<file path="src/rtl/regfile_writeback.sv">
// rtl/regfile_writeback.sv - register-file write-port owner merging ALU results with queued loads
//
// Purpose:
//   Sole driver of the register-file write port (A3/wE3/wD3). Live ALU
//   results always take the port on the next edge. Load results are
//   buffered in a small circular FIFO and drain on cycles with no live
//   ALU write. Writes addressed to r0 never reach the port.
//
// Ports:
//   clk, rst                         clock, synchronous active-high reset
//   alu_valid, alu_rd, alu_data      single-cycle ALU result
//   mem_valid, mem_ready             load handshake (accept on both high)
//   mem_rd, mem_data                 load destination and data
//   A3, wE3, wD3                     registered register-file write port
//   busy                             per-register "queued load pending"
//   fifo_count                       number of queued loads (0..DEPTH)
//   err_waw                          sticky ALU-over-pending-load flag

module regfile_writeback #(
  parameter int DATA_W = 19,
  parameter int ADDR_W = 3,
  parameter int DEPTH  = 4
) (
  input  logic              clk,
  input  logic              rst,
  input  logic              alu_valid,
  input  logic [ADDR_W-1:0] alu_rd,
  input  logic [DATA_W-1:0] alu_data,
  input  logic              mem_valid,
  output logic              mem_ready,
  input  logic [ADDR_W-1:0] mem_rd,
  input  logic [DATA_W-1:0] mem_data,
  output logic [ADDR_W-1:0] A3,
  output logic              wE3,
  output logic [DATA_W-1:0] wD3,
  output logic [7:0]        busy,
  output logic [ADDR_W-1:0] fifo_count,
  output logic              err_waw
);

  localparam int PTR_W = $clog2(DEPTH);

  logic [ADDR_W-1:0] rd_mem_q   [DEPTH];
  logic [ADDR_W-1:0] rd_mem_d   [DEPTH];
  logic [DATA_W-1:0] data_mem_q [DEPTH];
  logic [DATA_W-1:0] data_mem_d [DEPTH];
  logic [DEPTH-1:0]  valid_q, valid_d;

  logic [ADDR_W-1:0] wr_ptr_q, wr_ptr_d;
  logic [ADDR_W-1:0] rd_ptr_q, rd_ptr_d;
  logic [ADDR_W-1:0] count_q, count_d;

  logic [ADDR_W-1:0] a3_q, a3_d;
  logic              we3_q, we3_d;
  logic [DATA_W-1:0] wd3_q, wd3_d;
  logic              err_waw_q, err_waw_d;

  logic              live_alu, push, pop;
  logic [7:0]        busy_c;
  logic [PTR_W-1:0]  wr_idx, rd_idx;

  assign wr_idx = wr_ptr_q[PTR_W-1:0];
  assign rd_idx = rd_ptr_q[PTR_W-1:0];

  // Ready reflects the registered count only, so a full FIFO refuses a
  // load even in a cycle that also pops.
  assign mem_ready = !rst && (count_q < ADDR_W'(DEPTH));
  assign live_alu  = alu_valid && (alu_rd != '0);
  assign push      = mem_valid && mem_ready && (mem_rd != '0);
  assign pop       = !live_alu && (count_q != '0);

  // Per-entry valid bits make busy a pure function of FIFO contents; a
  // popped entry drops out once valid_q clears on the pop edge.
  always_comb begin
    busy_c = '0;
    for (int i = 0; i < DEPTH; i++) begin
      if (valid_q[i]) busy_c[rd_mem_q[i]] = 1'b1;
    end
    busy_c[0] = 1'b0;
  end

  always_comb begin
    rd_mem_d   = rd_mem_q;
    data_mem_d = data_mem_q;
    valid_d    = valid_q;
    wr_ptr_d   = wr_ptr_q;
    rd_ptr_d   = rd_ptr_q;
    count_d    = count_q;
    a3_d       = a3_q;
    wd3_d      = wd3_q;
    we3_d      = 1'b0;
    err_waw_d  = err_waw_q | (live_alu && busy_c[alu_rd]);

    if (live_alu) begin
      we3_d = 1'b1;
      a3_d  = alu_rd;
      wd3_d = alu_data;
    end else if (pop) begin
      we3_d = 1'b1;
      a3_d  = rd_mem_q[rd_idx];
      wd3_d = data_mem_q[rd_idx];
    end

    // Push needs not-full and pop needs not-empty, so when both happen
    // they always touch different slots.
    if (pop) begin
      valid_d[rd_idx] = 1'b0;
      rd_ptr_d = (rd_ptr_q == ADDR_W'(DEPTH - 1)) ? '0 : rd_ptr_q + 1'b1;
    end
    if (push) begin
      rd_mem_d[wr_idx]   = mem_rd;
      data_mem_d[wr_idx] = mem_data;
      valid_d[wr_idx]    = 1'b1;
      wr_ptr_d = (wr_ptr_q == ADDR_W'(DEPTH - 1)) ? '0 : wr_ptr_q + 1'b1;
    end

    if (push && !pop)      count_d = count_q + 1'b1;
    else if (pop && !push) count_d = count_q - 1'b1;
  end

  always_ff @(posedge clk) begin
    if (rst) begin
      for (int i = 0; i < DEPTH; i++) begin
        rd_mem_q[i]   <= '0;
        data_mem_q[i] <= '0;
      end
      valid_q   <= '0;
      wr_ptr_q  <= '0;
      rd_ptr_q  <= '0;
      count_q   <= '0;
      a3_q      <= '0;
      we3_q     <= 1'b0;
      wd3_q     <= '0;
      err_waw_q <= 1'b0;
    end else begin
      rd_mem_q   <= rd_mem_d;
      data_mem_q <= data_mem_d;
      valid_q    <= valid_d;
      wr_ptr_q   <= wr_ptr_d;
      rd_ptr_q   <= rd_ptr_d;
      count_q    <= count_d;
      a3_q       <= a3_d;
      we3_q      <= we3_d;
      wd3_q      <= wd3_d;
      err_waw_q  <= err_waw_d;
    end
  end

  assign A3         = a3_q;
  assign wE3        = we3_q;
  assign wD3        = wd3_q;
  assign busy       = busy_c;
  assign fifo_count = count_q;
  assign err_waw    = err_waw_q;

endmodule

</file>
<file path="config.mk">
export PLATFORM = ihp-sg13g2
export DESIGN_NAME = regfile_writeback
export DESIGN_NICKNAME = d
export VERILOG_FILES = /design/src/rtl/regfile_writeback.sv
export SDC_FILE = /design/constraint.sdc
export NUM_CORES = 1
export LEC_CHECK = 0
export BUFFER_PORTS_ARGS = -buffer_cell sg13g2_buf_4
export CELL_PAD_IN_SITES_DETAIL_PLACEMENT = 1
export CELL_PAD_IN_SITES_GLOBAL_PLACEMENT = 1
export CORE_ASPECT_RATIO = 1.25
export CORE_MARGIN = 17
export CORE_UTILIZATION = 47
export DETAILED_ROUTE_END_ITERATION = 7
export GPL_TIMING_DRIVEN = 0
export PLACE_DENSITY = 0.87
export SLEW_MARGIN = 20
export SYNTH_ARGS = -nofsm -noshare
export SYNTH_HDL_FRONTEND = slang
export SYNTH_SLANG_ARGS = --single-unit
</file>
<file path="constraint.sdc">
create_clock -name clk -period 1.2 [get_ports clk]
set_input_delay 0.12 -clock clk [delete_from_list [all_inputs] [get_ports clk]]
set_output_delay 0.12 -clock clk [all_outputs]
set_load 0.05 [all_outputs]
</file>
==> impl_metrics.csv <==
group,metric,value,unit
run_status,status,"finished, violations left",
run_status,violations,"max-fanout violations, negative setup slack",
routing,routed_via_density,7.31,
yosys,syn_inst,686,
grt,grt_pass1_vias,7430,
yosys,seq_area_frac_synth,50.7,%
yosys,ys_warn_count,1,
grt,grt_start_max_net_pins,17,
pwr,power_switching_share,23.9,%
critical_path,r2r_setup_slack,-0.08,ns
floorplan,fp.dieArea,37300,um2
clocking,clock_sinks,123,
routing,drc,0,
timing,finClkSkew,0.0162,ns
timing,worst_slew_pin_slew,0.346,ns
yosys,synthXorXnorAreaFrac,0.489,%
critical_path,start_kind,"flop",
routing,metal4_length,8350,um
pwr,p_clk_share,40.0,%
run,max_cap_violations,0,
pwr,p_per_area,771,nW/um2
floorplan,die_h,212,um
pwr,finalPower,14.9,mW
clocking,clock_latency,0.39,ns
critical_path,crit_slowest_cell,"dfrbpq_2",
yosys,synth_seq_cells,123,
clocking,tritoncts,"done",
grt,grt-ovfl-total,0,
pwr,seqPwrFrac,39.9,%
routing,metal2_length,27500,um
finish,syn_to_final_growth,63.2,%
yosys,synth_cell_types,33,
floorplan,start_util,48.3,%
pwr,p_int,11.4,mW
yosys,synth_comb_area_leader,"simple AND/OR/NAND/NOR gates",
routing,antenna_left,0,
yosys,yosys.area_share.simple,22.1,%
floorplan,fp.coreArea,24600,um2
floorplan,die_x,176,um
routing,wl_per_cell,49.5,um
yosys,synthFlopType,"dfrbpq_1",
yosys,synth_area,11900,um2
routing,num_vias,8091,
critical_path,worstPathCellList,"buf_2 -> nor2b_2 -> a22oi_1 -> nand2_2 -> buf_8",
critical_path,crit_type,"flop to primary output",
yosys,synthMuxAreaShare,10.1,%
grt,gr-usage-all-layers,16.4,%
routing,highest_layer,"Metal5",
pwr,p_comb_share,20.1,%
clocking,clk_pin_slew,0.03,ns
hold_path,min_path_type,"input pin to flop",
timing,fmax,0.761,GHz
critical_path,critical_path_required,1.08,ns
timing,drv_slew,0,
critical_path,r2r_cells,8,
pwr,power.switching,3.57,mW
yosys,synth-compound-area-share,9.94,%
critical_path,critical_path_arrival,1.19,ns
critical_path,cpPeakStageDelay,0.20,ns
routing,wl,54700,um
finish,nets,1151,
floorplan,io_pins,84,
critical_path,crit_start,"rd_mem_q[7]$_SDFFE_PP0P_",
timing,timing.final.crit_share,110,%
critical_path,worstPathMaxFanout,3,
critical_path,endpoint,"busy[1]",
place,hpwl,25100,um
floorplan,num_rows,46,
pwr,p_leak,390,nW
timing,whs,0.0569,ns
critical_path,r2r-end,"data_mem_q[48]$_SDFFE_PP0P_",
place,gp_congestion,0.492,
timing,hold_viol_final,0,
timing,slew-limit-headroom,86.2,%
routing,first_pass_iters,5,
routing,drt_iter0_markers,936,
clocking,cts.root.buffer_cell,"buf_8",
yosys,synth_area_per_cell,17.3,um2
critical_path,end_kind,"primary output",
clocking,ctsHtreeMaxLevel,5,
timing,drv_fanout,1,
finish,drive_gt1_share,43.8,%
routing,route.metal3.wl,18700,um
grt,grt_pass1_wl,65700,um
floorplan,tap-cell-count,0,
finish,insertedDiodeCount,0,
pwr,vdd_drop_max,14.5,mV
timing,setup_violations,69,
critical_path,reg2reg_from,"wr_ptr_q[1]$_SDFFE_PP0P_",
clocking,cts_buffers,49,
timing,post-route-min-period,1.31,ns
timing,setup_slack,-0.115,ns
timing,rsz0062_at_grt,"yes",
grt,antenna_found_initial,0,
place,port_buffers,79,
clocking,cts_buffer_depth,3,
## worst min path at each step
| stage | depth (start not counted) | slack (ns) | to | from |
|---|---|---|---|---|
| floorplan | 2 | 0.22 | data_mem_q[10]$_SDFFE_PP0P_ | mem_data[10] |
| detailed placement | 2 | 0.29 | data_mem_q[50]$_SDFFE_PP0P_ | data_mem_q[50]$_SDFFE_PP0P_ |
| global placement | 2 | 0.29 | data_mem_q[5]$_SDFFE_PP0P_ | data_mem_q[5]$_SDFFE_PP0P_ |
| finish | 4 | 0.06 | valid_q[1]$_SDFF_PP0_ | rst |
| global route | 4 | 0.05 | valid_q[1]$_SDFF_PP0_ | rst |
| CTS | 3 | 0.006 | wD3[15]$_SDFFE_PP0P_ | alu_data[15] |
## layout by cell type, fill, tap and decap left out, types with 3 or more instances in the layout
cell and count:
a21oi_1 36, nand4_1 6, inv_1 10, buf_2 20, buf_1 98, nor2b_1 3, a22oi_1 15, and2_2 4
buf_8 76, and2_1 4, xnor2_1 4, or2_1 3, mux2_1 20, nor2_2 5, nor3_1 19, nor3_2 12
nand3_1 11, buf_4 80, o21ai_1 6, dfrbpq_1 107, nand2_1 34, dfrbpq_2 16, nand2_2 151, tiehi 123
nor2_1 45, nand3b_1 3, mux4_1 22, a21oi_2 65, buf_16 39, nor2b_2 12, dlygate4sd3_1 46
## kinds of logic (layout without fill, tap and decap cells)
group	after synthesis	count (layout)
compound gates	123	123
xor+xnor	4	4
buf+inv	72	371
flops	123	123
mux	42	42
other cells	2	124
simple gates	320	320
## per-layer routing
metal | global-route usage, % | vias up
Metal5 | 0 | -
Metal4 | 4.36 | 31
Metal3 | 20.0 | 806
Metal2 | 44.7 | 4085
Metal1 | - | 3169
## critical path: cells and delay by family (launching register included)
family          cells  cell delay [ns]
flops               1             0.20
buf+inv             2             0.23
simple gates        2             0.19
compound gates      1             0.20
## layout make-up
| class | instances | area [um2] |
|---|---|---|
| multi-input cells | 489 | 6000 |
| plain buffers | 57 | 1010 |
| flip-flops and latches | 123 | 6050 |
| tie cells | 124 | 900 |
| repair buffers | 252 | 3840 |
| clock buffers | 50 | 1510 |
| inverters | 7 | 41.7 |
| fillers | 1333 | 5230 |
| clock inverters | 5 | 27.2 |
## synthesized netlist by cell type (9+ instances only)
master	count	area, um2
buf_2	15	136
nand2_2	19	207
buf_1	29	210
dfrbpq_1	123	6030
buf_4	12	174
nand3_1	11	99.8
a22oi_1	15	163
mux2_1	20	363
nand2_1	166	1200
buf_8	9	212
a21oi_1	95	862
nor3_1	26	236
nor2_1	49	356
nor2b_1	15	136
mux4_1	22	838
## through the flow
step	setup TNS (ns)	instances	utilization (%)	area, um2	worst slack, ns
floorplan	-3.57	808	-	13200	-0.118
global placement	-2.31	887	58.3	14400	-0.0568
CTS	0	1050	71.7	17700	0.00297
detailed placement	-39.35	928	59.5	14700	-0.483
global route	-8.22	1107	78.7	19400	-0.165
finish	-2.36	1107	78.7	19400	-0.115
## power by group through the flow
stage | Combinational (mW) | Sequential, mW | Clock (mW)
5_1_grt | 3.12 | 5.97 | 6.11
4_1_cts | 2.54 | 5.92 | 5.64
3_5_place_dp | 2.24 | 5.95 | 0
6_report | 3.01 | 5.96 | 5.97
2_1_floorplan | 1.37 | 6.13 | 0
3_3_place_gp | 2.11 | 5.94 | 0
## registers in the layout (all words and copies together) (netlist names)
| register | cells |
|---|---|
| A3 | 3 |
| wD3 | 19 |
| data_mem_q | 76 |
| err_waw | 1 |
| rd_ptr_q | 2 |
| valid_q | 4 |
| wE3 | 1 |
| fifo_count | 3 |
| wr_ptr_q | 2 |
| rd_mem_q | 12 |
## repair_timing
item                                    in CTS  in global routing
setup buffers                               30                 58
resized for setup                          112                165
endpoints found under the hold margin      110                  1
cloned                                       0                  0
hold buffers                                45                  1
pin swaps                                   14                 65
endpoints found under the setup margin     116                110
Power figures use the tool's default switching activity.
